==> src/rtl/al_axil_pkg.sv <==
// Package for the AL-to-AXI-Lite bridge.
// Holds the AXI response codes, the channel state encoding and the helper
// that derives the word-address shift from the data width.
package al_axil_pkg;

  typedef logic [1:0] resp_t;

  localparam resp_t RESP_OKAY   = 2'b00;
  localparam resp_t RESP_SLVERR = 2'b10;
  localparam resp_t RESP_DECERR = 2'b11;

  // IDLE: nothing outstanding, BUSY: awaiting responses,
  // LOCKED: watchdog expired, direction closed until reset.
  typedef enum logic [1:0] {
    CH_IDLE   = 2'd0,
    CH_BUSY   = 2'd1,
    CH_LOCKED = 2'd2
  } chan_state_t;

  // Number of byte-address bits below the AL word address.
  function automatic int unsigned al_lsb(input int unsigned data_width);
    return $clog2(data_width / 8);
  endfunction

endpackage

==> src/rtl/al_sync_fifo.sv <==
// First-word-fall-through synchronous FIFO used for the bridge's response
// queues. rd_data always shows the oldest entry while empty is low.
// Ports:
//   clk, rst        clock, synchronous active-high reset (empties the FIFO)
//   wr_en, wr_data  push (ignored when full)
//   rd_en, rd_data  pop (ignored when empty) / head entry
//   empty           no entries stored
//   count           number of stored entries, 0..DEPTH
module al_sync_fifo #(
  parameter int WIDTH = 8,
  parameter int DEPTH = 4
) (
  input  logic                       clk,
  input  logic                       rst,
  input  logic                       wr_en,
  input  logic [WIDTH-1:0]           wr_data,
  input  logic                       rd_en,
  output logic [WIDTH-1:0]           rd_data,
  output logic                       empty,
  output logic [$clog2(DEPTH):0]     count
);

  localparam int AW   = (DEPTH > 1) ? $clog2(DEPTH) : 1;
  localparam int CNTW = $clog2(DEPTH) + 1;

  logic [WIDTH-1:0] mem [DEPTH];
  logic [AW-1:0]    wr_ptr;
  logic [AW-1:0]    rd_ptr;
  logic             do_wr;
  logic             do_rd;

  assign empty   = (count == '0);
  assign do_wr   = wr_en && (count != CNTW'(DEPTH));
  assign do_rd   = rd_en && !empty;
  assign rd_data = mem[rd_ptr];

  always_ff @(posedge clk) begin
    if (do_wr) mem[wr_ptr] <= wr_data;
  end

  always_ff @(posedge clk) begin
    if (rst) begin
      wr_ptr <= '0;
      rd_ptr <= '0;
      count  <= '0;
    end else begin
      if (do_wr) wr_ptr <= (wr_ptr == AW'(DEPTH - 1)) ? '0 : wr_ptr + AW'(1);
      if (do_rd) rd_ptr <= (rd_ptr == AW'(DEPTH - 1)) ? '0 : rd_ptr + AW'(1);
      if (do_wr && !do_rd)      count <= count + CNTW'(1);
      else if (!do_wr && do_rd) count <= count - CNTW'(1);
    end
  end

endmodule

==> src/rtl/al_axil_bridge.sv <==
// AL-to-AXI-Lite master bridge. Converts word-addressed AL read/write
// requests into AXI-Lite transactions with up to MAX_OUT outstanding per
// direction; responses come back on AL in issue order through a FWFT FIFO.
// Read and write paths are fully independent.
// Optional feature: define AL_AXIL_TIMEOUT_EN to enable a per-direction
// response watchdog that answers all outstanding requests with SLVERR and
// locks the direction until reset.
// Ports:
//   clk, rst                  clock, synchronous active-high reset
//   s_axi_aw*/w*/b*/ar*/r*    AXI-Lite master interface (prot tied 0)
//   m_al_waddr/wdata/wstrb/wvalid/wready   AL write request
//   m_al_bresp/bvalid/bready               AL write response
//   m_al_araddr/arvalid/arready            AL read request
//   m_al_rdata/rresp/rvalid/rready         AL read data
//   m_al_timeout              sticky {rd,wr} watchdog flags
module al_axil_bridge
  import al_axil_pkg::*;
#(
  parameter int ADDR_WIDTH  = 32,
  parameter int DATA_WIDTH  = 32,
  parameter int MAX_OUT     = 4,
  parameter int TIMEOUT_CYC = 1024
) (
  input  logic                                     clk,
  input  logic                                     rst,
  output logic [ADDR_WIDTH-1:0]                    s_axi_awaddr,
  output logic [2:0]                               s_axi_awprot,
  output logic                                     s_axi_awvalid,
  input  logic                                     s_axi_awready,
  output logic [DATA_WIDTH-1:0]                    s_axi_wdata,
  output logic [DATA_WIDTH/8-1:0]                  s_axi_wstrb,
  output logic                                     s_axi_wvalid,
  input  logic                                     s_axi_wready,
  input  logic [1:0]                               s_axi_bresp,
  input  logic                                     s_axi_bvalid,
  output logic                                     s_axi_bready,
  output logic [ADDR_WIDTH-1:0]                    s_axi_araddr,
  output logic [2:0]                               s_axi_arprot,
  output logic                                     s_axi_arvalid,
  input  logic                                     s_axi_arready,
  input  logic [DATA_WIDTH-1:0]                    s_axi_rdata,
  input  logic [1:0]                               s_axi_rresp,
  input  logic                                     s_axi_rvalid,
  output logic                                     s_axi_rready,
  input  logic [ADDR_WIDTH-al_lsb(DATA_WIDTH)-1:0] m_al_waddr,
  input  logic [DATA_WIDTH-1:0]                    m_al_wdata,
  input  logic [DATA_WIDTH/8-1:0]                  m_al_wstrb,
  input  logic                                     m_al_wvalid,
  output logic                                     m_al_wready,
  output logic [1:0]                               m_al_bresp,
  output logic                                     m_al_bvalid,
  input  logic                                     m_al_bready,
  input  logic [ADDR_WIDTH-al_lsb(DATA_WIDTH)-1:0] m_al_araddr,
  input  logic                                     m_al_arvalid,
  output logic                                     m_al_arready,
  output logic [DATA_WIDTH-1:0]                    m_al_rdata,
  output logic [1:0]                               m_al_rresp,
  output logic                                     m_al_rvalid,
  input  logic                                     m_al_rready,
  output logic [1:0]                               m_al_timeout
);

  localparam int STRB_W = DATA_WIDTH / 8;
  localparam int LSB    = al_lsb(DATA_WIDTH);
  localparam int CW     = $clog2(MAX_OUT) + 1;
  localparam logic [CW:0] MAX_CNT = (CW + 1)'(MAX_OUT);

  // Response FIFOs always have room because credits count both in-flight
  // requests and queued responses; the slave is never back-pressured.
  assign s_axi_bready = 1'b1;
  assign s_axi_rready = 1'b1;
  assign s_axi_awprot = 3'b000;
  assign s_axi_arprot = 3'b000;

  // ------------------------------------------------------------ write path
  logic                  aw_pend, w_pend;
  logic [ADDR_WIDTH-1:0] awaddr_q;
  logic [DATA_WIDTH-1:0] wdata_q;
  logic [STRB_W-1:0]     wstrb_q;
  logic [CW-1:0]         wr_out, wr_out_nxt, bcnt;
  chan_state_t           wr_state;
  logic                  wr_accept, wr_credit, wr_locked, wr_dec;
  logic                  b_hs, b_push, bfifo_empty;
  resp_t                 b_push_data, bfifo_q;

  assign b_hs        = s_axi_bvalid;
  assign wr_locked   = (wr_state == CH_LOCKED);
  assign wr_credit   = ({1'b0, wr_out} + {1'b0, bcnt}) < MAX_CNT;
  assign m_al_wready = !rst && !aw_pend && !w_pend && wr_credit && !wr_locked;
  assign wr_accept   = m_al_wvalid && m_al_wready;

`ifdef AL_AXIL_TIMEOUT_EN
  logic        wr_drain, wr_fire, wr_to;
  logic [31:0] wr_tmr;
  // Once locked, each cycle retires one outstanding write as SLVERR and
  // late slave responses are swallowed.
  assign wr_drain    = wr_locked && (wr_out != '0);
  assign wr_fire     = (wr_state == CH_BUSY) && !b_hs && (wr_tmr == 32'(TIMEOUT_CYC - 1));
  assign wr_dec      = wr_locked ? wr_drain : b_hs;
  assign b_push      = wr_drain || (b_hs && !wr_locked);
  assign b_push_data = wr_drain ? RESP_SLVERR : s_axi_bresp;
`else
  assign wr_dec      = b_hs;
  assign b_push      = b_hs;
  assign b_push_data = s_axi_bresp;
`endif

  always_comb begin
    wr_out_nxt = wr_out;
    if (wr_accept && !wr_dec)      wr_out_nxt = wr_out + CW'(1);
    else if (!wr_accept && wr_dec) wr_out_nxt = wr_out - CW'(1);
  end

  always_ff @(posedge clk) begin
    if (rst) begin
      aw_pend  <= 1'b0;
      w_pend   <= 1'b0;
      awaddr_q <= '0;
      wdata_q  <= '0;
      wstrb_q  <= '0;
      wr_out   <= '0;
      wr_state <= CH_IDLE;
`ifdef AL_AXIL_TIMEOUT_EN
      wr_tmr   <= '0;
      wr_to    <= 1'b0;
`endif
    end else begin
      wr_out <= wr_out_nxt;
      if (wr_accept) begin
        aw_pend  <= 1'b1;
        w_pend   <= 1'b1;
        awaddr_q <= {m_al_waddr, {LSB{1'b0}}};
        wdata_q  <= m_al_wdata;
        wstrb_q  <= m_al_wstrb;
      end else begin
        if (s_axi_awready) aw_pend <= 1'b0;
        if (s_axi_wready)  w_pend  <= 1'b0;
      end
      case (wr_state)
        CH_IDLE, CH_BUSY: wr_state <= (wr_out_nxt != '0) ? CH_BUSY : CH_IDLE;
        default:          wr_state <= CH_LOCKED;
      endcase
`ifdef AL_AXIL_TIMEOUT_EN
      if (wr_state != CH_BUSY || b_hs) wr_tmr <= '0;
      else                             wr_tmr <= wr_tmr + 32'd1;
      if (wr_fire) begin
        wr_state <= CH_LOCKED;
        wr_to    <= 1'b1;
        aw_pend  <= 1'b0;
        w_pend   <= 1'b0;
      end
`endif
    end
  end

  assign s_axi_awaddr  = awaddr_q;
  assign s_axi_awvalid = aw_pend;
  assign s_axi_wdata   = wdata_q;
  assign s_axi_wstrb   = wstrb_q;
  assign s_axi_wvalid  = w_pend;

  al_sync_fifo #(.WIDTH(2), .DEPTH(MAX_OUT)) u_bfifo (
    .clk     (clk),
    .rst     (rst),
    .wr_en   (b_push),
    .wr_data (b_push_data),
    .rd_en   (m_al_bready),
    .rd_data (bfifo_q),
    .empty   (bfifo_empty),
    .count   (bcnt)
  );

  assign m_al_bvalid = !bfifo_empty;
  assign m_al_bresp  = bfifo_q;

  // ------------------------------------------------------------- read path
  logic                    ar_pend;
  logic [ADDR_WIDTH-1:0]   araddr_q;
  logic [CW-1:0]           rd_out, rd_out_nxt, rcnt;
  chan_state_t             rd_state;
  logic                    rd_accept, rd_credit, rd_locked, rd_dec;
  logic                    r_hs, r_push, rfifo_empty;
  logic [DATA_WIDTH+1:0]   r_push_data, rfifo_q;

  assign r_hs         = s_axi_rvalid;
  assign rd_locked    = (rd_state == CH_LOCKED);
  assign rd_credit    = ({1'b0, rd_out} + {1'b0, rcnt}) < MAX_CNT;
  assign m_al_arready = !rst && !ar_pend && rd_credit && !rd_locked;
  assign rd_accept    = m_al_arvalid && m_al_arready;

`ifdef AL_AXIL_TIMEOUT_EN
  logic        rd_drain, rd_fire, rd_to;
  logic [31:0] rd_tmr;
  assign rd_drain    = rd_locked && (rd_out != '0);
  assign rd_fire     = (rd_state == CH_BUSY) && !r_hs && (rd_tmr == 32'(TIMEOUT_CYC - 1));
  assign rd_dec      = rd_locked ? rd_drain : r_hs;
  assign r_push      = rd_drain || (r_hs && !rd_locked);
  assign r_push_data = rd_drain ? {RESP_SLVERR, {DATA_WIDTH{1'b0}}} : {s_axi_rresp, s_axi_rdata};
  assign m_al_timeout = {rd_to, wr_to};
`else
  assign rd_dec       = r_hs;
  assign r_push       = r_hs;
  assign r_push_data  = {s_axi_rresp, s_axi_rdata};
  assign m_al_timeout = 2'b00;
`endif

  always_comb begin
    rd_out_nxt = rd_out;
    if (rd_accept && !rd_dec)      rd_out_nxt = rd_out + CW'(1);
    else if (!rd_accept && rd_dec) rd_out_nxt = rd_out - CW'(1);
  end

  always_ff @(posedge clk) begin
    if (rst) begin
      ar_pend  <= 1'b0;
      araddr_q <= '0;
      rd_out   <= '0;
      rd_state <= CH_IDLE;
`ifdef AL_AXIL_TIMEOUT_EN
      rd_tmr   <= '0;
      rd_to    <= 1'b0;
`endif
    end else begin
      rd_out <= rd_out_nxt;
      if (rd_accept) begin
        ar_pend  <= 1'b1;
        araddr_q <= {m_al_araddr, {LSB{1'b0}}};
      end else if (s_axi_arready) begin
        ar_pend  <= 1'b0;
      end
      case (rd_state)
        CH_IDLE, CH_BUSY: rd_state <= (rd_out_nxt != '0) ? CH_BUSY : CH_IDLE;
        default:          rd_state <= CH_LOCKED;
      endcase
`ifdef AL_AXIL_TIMEOUT_EN
      if (rd_state != CH_BUSY || r_hs) rd_tmr <= '0;
      else                             rd_tmr <= rd_tmr + 32'd1;
      if (rd_fire) begin
        rd_state <= CH_LOCKED;
        rd_to    <= 1'b1;
        ar_pend  <= 1'b0;
      end
`endif
    end
  end

  assign s_axi_araddr  = araddr_q;
  assign s_axi_arvalid = ar_pend;

  al_sync_fifo #(.WIDTH(DATA_WIDTH + 2), .DEPTH(MAX_OUT)) u_rfifo (
    .clk     (clk),
    .rst     (rst),
    .wr_en   (r_push),
    .wr_data (r_push_data),
    .rd_en   (m_al_rready),
    .rd_data (rfifo_q),
    .empty   (rfifo_empty),
    .count   (rcnt)
  );

  assign m_al_rvalid = !rfifo_empty;
  assign m_al_rresp  = rfifo_q[DATA_WIDTH+1:DATA_WIDTH];
  assign m_al_rdata  = rfifo_q[DATA_WIDTH-1:0];

endmodule
==> config.mk <==
export PLATFORM = ihp-sg13g2
export DESIGN_NAME = al_axil_bridge
export DESIGN_NICKNAME = d
export VERILOG_FILES = /design/src/rtl/al_axil_pkg.sv /design/src/rtl/al_sync_fifo.sv /design/src/rtl/al_axil_bridge.sv
export SDC_FILE = /design/constraint.sdc
export NUM_CORES = 1
export LEC_CHECK = 0
export ABC_AREA = 1
export BUFFER_PORTS_ARGS = -buffer_cell sg13g2_buf_2
export CAP_MARGIN = 10
export CORE_MARGIN = 24
export CORE_UTILIZATION = 45
export DETAILED_ROUTE_END_ITERATION = 8
export PLACE_DENSITY = 0.73
export SYNTH_ARGS = -nofsm -noshare
export SYNTH_HDL_FRONTEND = slang
export SYNTH_SLANG_ARGS = --single-unit
==> constraint.sdc <==
create_clock -name clk -period 1.4 [get_ports clk]
set_input_delay 0.21 -clock clk [delete_from_list [all_inputs] [get_ports clk]]
set_output_delay 0.21 -clock clk [all_outputs]
set_load 0.005 [all_outputs]
==> results.md, run 1 <==
* Multiplexer area fraction after synthesis at 0%
* Simple-Gate Fraction of Synth Area at 11.9%
* CTS tree: done
* Antenna violations before repair at 0
* Worst-Margin Slew at 0.226 ns
* Post-synthesis area per instance at 16.3 um^2
* First-pass DRT Iterations at 5
* Rel. slew slack at around 91%
* Initial drt markers at 470
* Leakage at 1.34 uW
* DP Wirelength at 39.3 mm
* Final nets at 2143
* Post-layout min period at about 1.3 ns
* Non-filler cells, final at 2005
* Layout Area Growth over Synthesis at 32.6%
* Clock transition at path regs at about 0.02 ns
* Startpoint Class: flip-flop
* Final-report hold violation count at 0
* Core Footprint at 47600 um^2
* Clk_skew at 0.0110 ns
* Register area share after synthesis at between 50 and 60%
* I/O pins at 296
* Post-synthesis compound-gate area fraction at between 10% and 20%
* CP cell instances: buf_8 -> buf_4 -> a21oi_1 -> a22oi_1 -> buf_2
* Synth top area cells: dfrbpq_1 60%, o21ai_1 10%, nand2_1 8.6%
* Worst-path maximum fanout at 8
* Wirelength per Cell at roughly 24 um
* Setup violations, final at 0
* Cell taking the most area after synthesis: dfrbpq_1
* CP peak stage delay at 0.26 ns
* Multi-input logic area at 6920 um^2
* # Taps at 0
* Hold_buf cts at 0
* Syn. warnings at 1
* Floorplan die area at about 72000 um^2
* Via count at 10500
* RSZ-0062 raised after global routing: true
* Netlist cell types at 27
* Hold WC Path Type: primary input to flip-flop
* Max Slew Vio Count at 0
* Ant diodes at 0
* CTS Root Cell: buf_8
* Starting Density at 46.2%
* Most used DFF post-synth: dfrbpq_1
* Vias in the first global route at 10900
* Final Util at 61.2%
* Slowest cell on crit path: dfrbpq_2
* Share of layout cells above drive strength 1 at 20.8%
* H-tree depth at 3
* CTS sink cnt at 267
* PortBufs at 281
* Main combinational cell family by area after synthesis: compound AO/OA/AOI/OAI gates
* Num rows at 57
* Worst-skew pair later-pin latency at about 0.31 ns
* CTS Buf Count at 43
* Register area at 13100 um^2
* Largest net degree at the start of global routing at 9
* CP delay by family, top: buffers and inverters
* Most common cell in the netlist: dfrbpq_1
* Peak supply drop at 0.0207 V
* Top cell type's share of synthesized area at 59.6%
* Mapped Cells at 1346
* Sum of buffers and inverters on the critical path at 3
* Gr usage total at under 10%
* Xor/xnor share of the synthesized area at 0%
* CP endpoint kind: primary output
* Pwr dens at about 840 nW/um^2
* Residual DRC count at 0
* Run status: complete, no violations
* Final antenna-violating net count at 0
* Die W at around 270 um
* CTS max path bufs at 3
* Yosys reg bits at 267
* GPL Wtd Cong at about 0.61
* Setup CP Type: flip-flop to primary output
* Layout filler cell count at ~2500
* Fin crit share at 94.1%
* Max-fanout violation count at 0
* Placed cells at 1950
* Req. time, crit path at 1.19 ns
* WP data arrival at 1.11 ns
* Setup tns final at 0 ns
* Commonest cells in the synthesized netlist: 267 x dfrbpq_1, 259 x nand2_1, 249 x o21ai_1
* Vias per inst at 5.22
* GRT Residual Overflow at 0
* Max-Cap Viols at 0
* Post-Syn Area at 22000 um^2
* Fmax at 759 MHz
* First-pass GRT wire length at between 70 and 80 mm
* Routed wire length at 48.8 mm
* Chip Height at 269 um
-- routing by layer --
metal   GRT usage, %  up-vias  routed length, um
Metal2          21.0     4667              25800
Metal4        0.0237        0                793
Metal1             -     5647                  -
Metal3          14.5      146              22200
Metal5             0        -                  0
-- power breakdown --
| part | total, uW | internal, uW | switching, uW |
|---|---|---|---|
| logic | 3660 | 1630 | 2030 |
| registers | 13700 | 13000 | 693 |
| clock network | 7020 | 4710 | 2310 |
-- cell usage in the layout (no fill, tap or decap) --
cell and instances:
inv_2 2, nand3b_1 2, buf_16 41, and2_1 1
nor2_1 22, a21oi_2 2, a22oi_1 36, dfrbpq_1 265
inv_8 1, nand2_1 255, buf_2 308, nand2b_1 9
nand3_1 17, nand2b_2 1, nor2_2 7, inv_1 161
dfrbpq_2 2, buf_8 22, buf_1 95, inv_4 3
o21ai_1 249, tielo 12, a21oi_1 179, buf_4 19
nor3_1 8, nand4_1 3, nand2_2 9, tiehi 269
nor2b_1 5
-- area by class of cell --
type | instances | area share (%)
flip-flops and latches | 267 | 44.9
repair buffers | 435 | 14.0
clock buffers | 50 | 7.11
tie cells | 281 | 7.00
multi-input cells | 805 | 23.8
inverters | 167 | 3.23
-- through the flow --
stage	instance area [um^2]	setup WS, ns	hold WS (ns)	total power [uW]
floorplan	24000	0.341	0.267	15600
global placement	26800	0.0633	0.273	17100
detailed placement	26800	-0.00593	0.277	17200
CTS	28900	-0.00642	0.0793	24300
global route	29100	-0.0220	0.0750	25300
finish	29100	0.0823	0.111	24300
-- cell families (layout without fill, tap and decap cells) --
family          count (synthesis)  in the layout
simple gates                  339            339
other cells                     2            281
compound gates                466            466
flops                         267            267
buf+inv                       272            652
-- path summary, 6_finish.rpt --
check,slack [ns],to,from,depth (start not counted)
hold / removal,0.11,s_axi_awaddr[15]$_SDFFE_PP0P_,m_al_waddr[13],3
hold reg to reg,0.28,s_axi_awaddr[15]$_SDFFE_PP0P_,s_axi_awaddr[15]$_SDFFE_PP0P_,2
setup reg to reg,0.13,s_axi_wdata[6]$_SDFFE_PP0P_,u_bfifo.count[2]$_SDFFE_PP0P_,9
setup / recovery,0.08,m_al_rdata[23],flip-flop,5
-- sequential cells by signal, summed over array words and instances, names as in the netlist, named ones only --
name            flops
rd_out              3
s_axi_araddr       30
s_axi_arvalid       1
s_axi_awaddr       30
s_axi_awvalid       1
s_axi_wdata        32
s_axi_wstrb         4
s_axi_wvalid        1
u_bfifo.count       3
u_bfifo.mem         8
u_bfifo.rd_ptr      2
u_bfifo.wr_ptr      2
u_rfifo.count       3
u_rfifo.mem       136
u_rfifo.rd_ptr      2
u_rfifo.wr_ptr      2
wr_out              3
-- worst min-delay path: stages --
cell and delay, ns:
buf_2 0.06, o21ai_1 0.08, a21oi_1 0.03
-- what timing repair did --
action                                  in CTS  in global routing
setup buffers                                0                  5
endpoints found under the setup margin      34                 54
pin swaps                                    3                  8
resized for setup                           22                 30
hold endpoints to repair                     0                  0
(Power assumes the default switching activity.)
==> run 2: changes to the inputs <==
==> constraint.sdc (replaced) <==
create_clock -name clk -period 1.3 [get_ports clk]
set_input_delay 0.195 -clock clk [delete_from_list [all_inputs] [get_ports clk]]
set_output_delay 0.195 -clock clk [all_outputs]
set_load 0.005 [all_outputs]
==> run 2 against run 1 <==
Clock skew shrank 0.0042 ns. Critical path depth is the same. Final cell count unchanged. Setup slack worse by 0.039 ns. Power is 8.3% higher.
==> results.md, run 2 (synthesized netlist as in run 1, its figures left out) <==
* Worst-path maximum fanout at 8 (unchanged)
* Antenna violations before repair at 0 (unchanged)
* RSZ-0062 raised after global routing: true
* Layout Area Growth over Synthesis at 34.1%
* Setup CP Type: flip-flop to primary output
* WP data arrival at 1.06 ns (-0.05 ns)
* Commonest cells after routing, fill and taps aside: 311 x buf_2, 269 x tiehi, 261 x dfrbpq_1, 249 x nand2_1, 249 x o21ai_1
* GRT Residual Overflow at 0 (unchanged)
* CTS max path bufs at 3 (unchanged)
* CTS tree: done
* Setup violations, final at 0 (unchanged)
* Max Slew Vio Count at 0 (unchanged)
* Floorplan die area at 72300 um^2 (unchanged)
* Fmax at 796 MHz
* Peak supply drop at 0.0223 V (+7.6%)
* Largest net degree at the start of global routing at 9 (unchanged)
* Final nets at 2143 (unchanged)
* Non-filler cells, final at 2005 (unchanged)
* CTS Buf Count at 43 (unchanged)
* CP cell instances: buf_8 -> buf_4 -> a21oi_1 -> a22oi_1 -> buf_2
* Most common cell after layout, fill and taps aside: buf_2
* DP Wirelength at 38.5 mm (-2.1%)
* Die W at 269 um (unchanged)
* WL Metal2 at 25.0 mm (-3.0%)
* Clock transition at path regs at 0.02 ns (about the same)
* Residual DRC count at 0 (unchanged)
* CTS sink cnt at 267 (unchanged)
* I/O pins at 296 (unchanged)
* Leakage at 1.34 uW (+0.29%)
* Slowest cell on crit path: dfrbpq_2
* WL Metal4 at 692 um (-13%)
* Worst-skew pair later-pin latency at 0.30 ns (about the same)
* Clk_skew at 0.00684 ns (-0.00417 ns)
* Worst-Margin Slew at 0.182 ns (-0.0441 ns)
* Req. time, crit path at 1.11 ns (-0.08 ns)
* Vias in the first global route at 10700 (-1.5%)
* Rel. slew slack at 92.7% (+1.8 points)
* Routed wire length at 48.2 mm (-1.3%)
* DR top layer: Metal4
* CP endpoint kind: primary output
* Placed cells at 1951 (+0.051%)
* Ant diodes at 0 (unchanged)
* First-pass DRT Iterations at 4 (-1)
* Wirelength per Cell at 24.0 um (-1.3%)
* CTS Root Cell: buf_8
* Final antenna-violating net count at 0 (unchanged)
* Gr usage total at 8.49% (-0.21 points)
* Startpoint Class: flip-flop
* H-tree depth at 3 (unchanged)
* Final-report hold violation count at 0 (unchanged)
* Starting Density at 46.2% (unchanged)
* Post-layout min period at 1.26 ns
* Setup tns final at 0 ns (unchanged)
* Layout filler cell count at 2405 (-3.7%)
* Core Footprint at 47600 um^2 (unchanged)
* Share of layout cells above drive strength 1 at 22.4% (+1.6 points)
* Pwr dens at 895 nW/um^2 (+7.2%)
* First-pass GRT wire length at 72.1 mm (-2.6%)
* Chip Height at 269 um (unchanged)
* # Taps at 0 (unchanged)
* PortBufs at 281 (unchanged)
* Max-fanout violation count at 0 (unchanged)
* Max reg flops at 136 (unchanged)
* Fin crit share at between 90% and 100%
* Initial drt markers at 476 (+1.3%)
* GPL Wtd Cong at 0.610 (-0.28%)
* Multi-input logic area at 7000 um^2 (+1.1%)
* Hold WC Path Type: primary input to flip-flop
* Max-Cap Viols at 0 (unchanged)
* CP peak stage delay at 0.23 ns (-0.03 ns)
* Routed Metal3 length at 22.5 mm (+1.1%)
* Via count at 10300 (-1.2%)
* Largest reg by FF count: u_rfifo.mem
* Num rows at 57 (unchanged)
* Vias per inst at 5.16 (-1.2%)
* Run status: complete, no violations
* Register area at 13100 um^2 (about the same)
==> run 2: stage by stage <==
stage	area (um^2)	hold WS, ns	utilization (%)	setup slack (ns)	power (uW)
floorplan	24000	0.267	-	0.256	16800
global placement	26800	0.274	56.4	0.0329	18400
detailed placement	26800	0.278	56.4	-0.00615	18600
CTS	29000	0.0710	61.0	0.0000341	26200
global route	29400	0.0604	61.9	-0.0434	27400
finish	29400	0.0933	61.9	0.0431	26400
==> run 2: cell type report <==
class	instances	area share (%)
clock buffers	50	7.04
inverters	167	3.19
multi-input cells	805	23.8
flip-flops and latches	267	44.5
tie cells	281	6.93
repair buffers	435	14.6
==> run 2: worst max-delay path, delay by kind of cell, from the launching register on <==
family	cells	cell delay (ns)
buffers and inverters	3	0.36
DFF	1	0.23
AOI/OAI and AO/OA	2	0.17
==> run 2: repair_timing <==
item	4_1_cts	5_1_grt
hold buffers	0	0
gates resized for setup	29	71
setup buffers	1	3
setup endpoints to repair	34	93
pin swaps	3	25
==> run 2: where the power goes <==
part | switching (uW) | internal (uW)
Clock | 2480 | 5070
Combinational | 2190 | 1870
Sequential | 782 | 14000
==> run 2: routing by layer <==
layer	vias to the layer above	global-route usage (%)
Metal5	-	0
Metal4	0	0
Metal3	138	14.6
Metal2	4547	19.8
Metal1	5651	-
==> run 2: worst paths after layout <==
| check | startpoint | end | slack (ns) | depth (start not counted) |
|---|---|---|---|---|
| max | flip-flop | m_al_rdata[23] | 0.04 | 5 |
| min | s_axi_awready | s_axi_awvalid$_SDFFE_PP0P_ | 0.09 | 3 |
| max reg2reg | s_axi_wvalid$_SDFFE_PP0P_ | s_axi_awaddr[27]$_SDFFE_PP0P_ | 0.09 | 9 |
| min reg2reg | s_axi_awaddr[6]$_SDFFE_PP0P_ | s_axi_awaddr[6]$_SDFFE_PP0P_ | 0.28 | 2 |
==> run 3: changes to the inputs <==
--- a/config.mk
+++ b/config.mk
@@ -11,7 +11,7 @@
 export CORE_MARGIN = 24
 export CORE_UTILIZATION = 45
 export DETAILED_ROUTE_END_ITERATION = 8
-export PLACE_DENSITY = 0.73
+export PLACE_DENSITY = 0.7
 export SYNTH_ARGS = -nofsm -noshare
 export SYNTH_HDL_FRONTEND = slang
 export SYNTH_SLANG_ARGS = --single-unit
==> constraint.sdc (replaced) <==
create_clock -name clk -period 1.63 [get_ports clk]
set_input_delay 0.2445 -clock clk [delete_from_list [all_inputs] [get_ports clk]]
set_output_delay 0.2445 -clock clk [all_outputs]
set_load 0.005 [all_outputs]
==> run 3 against run 2 <==
Sequential power shrank 20%. First-iteration DRC count shrank 8.0%. Clock skew grew 0.0011 ns. Global-route usage grew 0.10 points. Via count shrank 0.89%. Sequential share of layout area grew 1.0 points. Combinational power shrank 26%. Largest cell class unchanged. Critical endpoint is now m_al_rresp[1]. Final cell count shrank 1.0%. Routed wire length grew 0.35%.
==> results.md, run 3 (synthesized netlist as in run 1, its figures left out) <==
* Floorplan die area at 72300 um^2 (unchanged)
* Hold_buf cts at 0 (unchanged)
* CP endpoint kind: primary output
* Rel. slew slack at 85.4% (-7.3 points)
* GRT Residual Overflow at 0 (unchanged)
* Layout Area Growth over Synthesis at 31.0%
* Wirelength per Cell at 24.4 um (+1.4%)
* Commonest cells after routing, fill and taps aside: 314 x buf_2, 269 x tiehi, 266 x dfrbpq_1, 259 x nand2_1, 249 x o21ai_1
* First-pass GRT wire length at 73.1 mm (+1.3%)
* Ant diodes at 0 (unchanged)
* Clock transition at path regs at 0.03 ns (about the same)
* Fin crit share at 92.2%
* Startpoint Class: flip-flop
* Residual DRC count at 0 (unchanged)
* Core Footprint at 47600 um^2 (unchanged)
* Worst-skew pair later-pin latency at 0.30 ns (about the same)
* Final nets at 2123 (-0.93%)
* Setup violations, final at 0 (unchanged)
* Routed wire length at 48.3 mm (+0.35%)
* Final Util at 60.5% (-1.4 points)
* Share of layout cells above drive strength 1 at 20.3% (-2.1 points)
* Die W at 269 um (unchanged)
* Worst-path maximum fanout at 8 (unchanged)
* Via count at 10200 (-0.89%)
* Fmax at between 600 and 700 MHz
* Final-report hold violation count at 0 (unchanged)
* Most common cell after layout, fill and taps aside: buf_2
* CTS sink cnt at 267 (unchanged)
* CTS tree: done
* DP Worst Slack at 0.199 ns (+0.205 ns)
* Req. time, crit path at 1.39 ns (+0.28 ns)
* Pwr dens at 721 nW/um^2 (-19%)
* Final antenna-violating net count at 0 (unchanged)
* Largest reg by FF count: u_rfifo.mem
* Max-fanout violation count at 0 (unchanged)
* CTS Buf Count at 43 (unchanged)
* WP data arrival at 1.26 ns (+0.20 ns)
* Setup tns final at 0 ns (unchanged)
* # Taps at 0 (unchanged)
* PortBufs at 281 (unchanged)
* Gr usage total at 8.59% (+0.10 points)
* CTS max path bufs at 3 (unchanged)
* Max-Cap Viols at 0 (unchanged)
* Peak supply drop at 0.0430 V (+93%)
* Chip Height at 269 um (unchanged)
* Num rows at 57 (unchanged)
* DP Wirelength at 38.9 mm (+1.1%)
* Clk_skew at 0.00794 ns (+0.00110 ns)
* Hold WC Path Type: primary input to flip-flop
* Vias in the first global route at 10700 (+0.22%)
* Antenna violations before repair at 0 (unchanged)
* Worst setup margin at 0.127 ns (+0.0836 ns)
* I/O pins at 296 (unchanged)
* GPL Wtd Cong at 0.623 (+2.1%)
* H-tree depth at 3 (unchanged)
* Worst-Margin Slew at 0.366 ns (+0.184 ns)
* Post-CTS Setup Bufs at 0 (-1)
* Starting Density at 46.2% (unchanged)
* Setup CP Type: flip-flop to primary output
* Initial drt markers at 438 (-8.0%)
* Leakage at 1.35 uW (+0.60%)
* Vias per inst at 5.16 (+0.11%)
* CTS Root Cell: buf_8
* First-pass DRT Iterations at 5 (+1)
* Largest net degree at the start of global routing at 9 (unchanged)
* Run status: complete, no violations
* RSZ-0062 raised after global routing: false
* Max reg flops at 136 (unchanged)
* Max Slew Vio Count at 0 (unchanged)
* Post-layout min period at 1.50 ns
## run 3: cell count changes in the layout (fill, tap and decap cells not counted), moves of 7 or more
cell	before	now
buf_4	23	16
buf_8	23	11
a21oi_1	169	179
a21oi_2	12	2
nand2_1	249	259
nand2_2	15	5
## run 3: layer usage
metal,track usage [%],vias up,wire (um)
Metal1,-,5597,-
Metal2,20.1,4520,25100
Metal3,14.7,127,22600
Metal4,0.0178,0,693
Metal5,0,-,0
## run 3: worst paths after layout
check | slack, ns | depth (start not counted) | start | to
min reg2reg | 0.28 | 2 | s_axi_wdata[20]$_SDFFE_PP0P_ | s_axi_wdata[20]$_SDFFE_PP0P_
max reg2reg | 0.27 | 6 | u_rfifo.count[0]$_SDFFE_PP0P_ | u_rfifo.mem[0][17]$_DFFE_PP_
min | 0.15 | 3 | m_al_wdata[24] | s_axi_wdata[24]$_SDFFE_PP0P_
max | 0.13 | 6 | flip-flop | m_al_rresp[1]
## run 3: power by group
group / total (uW) / switching, uW / internal (uW)
registers: 11700 / 589 / 11100
logic: 3010 / 1710 / 1310
clock network: 6000 / 1950 / 4040
## run 3: through the flow
step / instances / power, uW / hold WS (ns) / instance area [um^2]
after CTS: 1985 / 20800 / 0.117 / 28700
after detailed placement: 1935 / 14800 / 0.277 / 26700
final: 1985 / 20700 / 0.148 / 28800
after floorplan: 1625 / 13400 / 0.267 / 24000
after global placement: 1935 / 14600 / 0.275 / 26700
after global routing: 1985 / 21600 / 0.109 / 28800
## run 3: repair_timing
item,4_1_cts,5_1_grt
endpoints found under the hold margin,0,0
resized for setup,4,11
endpoints found under the setup margin,10,24
## run 3: worst max-delay path, cell delays in order (launching register included)
cell      delay, ns
dfrbpq_1       0.26
inv_1          0.07
buf_2          0.15
buf_1          0.15
a21oi_1        0.13
a22oi_1        0.11
buf_2          0.10
## run 3: cell type report
| cell class | instances | area [um^2] |
|---|---|---|
| Fill cell | 2535 | 18800 |
| Sequential cell | 267 | 13100 |
| Multi-Input combinational cell | 805 | 6910 |
| Timing Repair Buffer | 415 | 3730 |
| Clock buffer | 50 | 2070 |
| Tie cell | 281 | 2040 |
| Inverter | 167 | 933 |
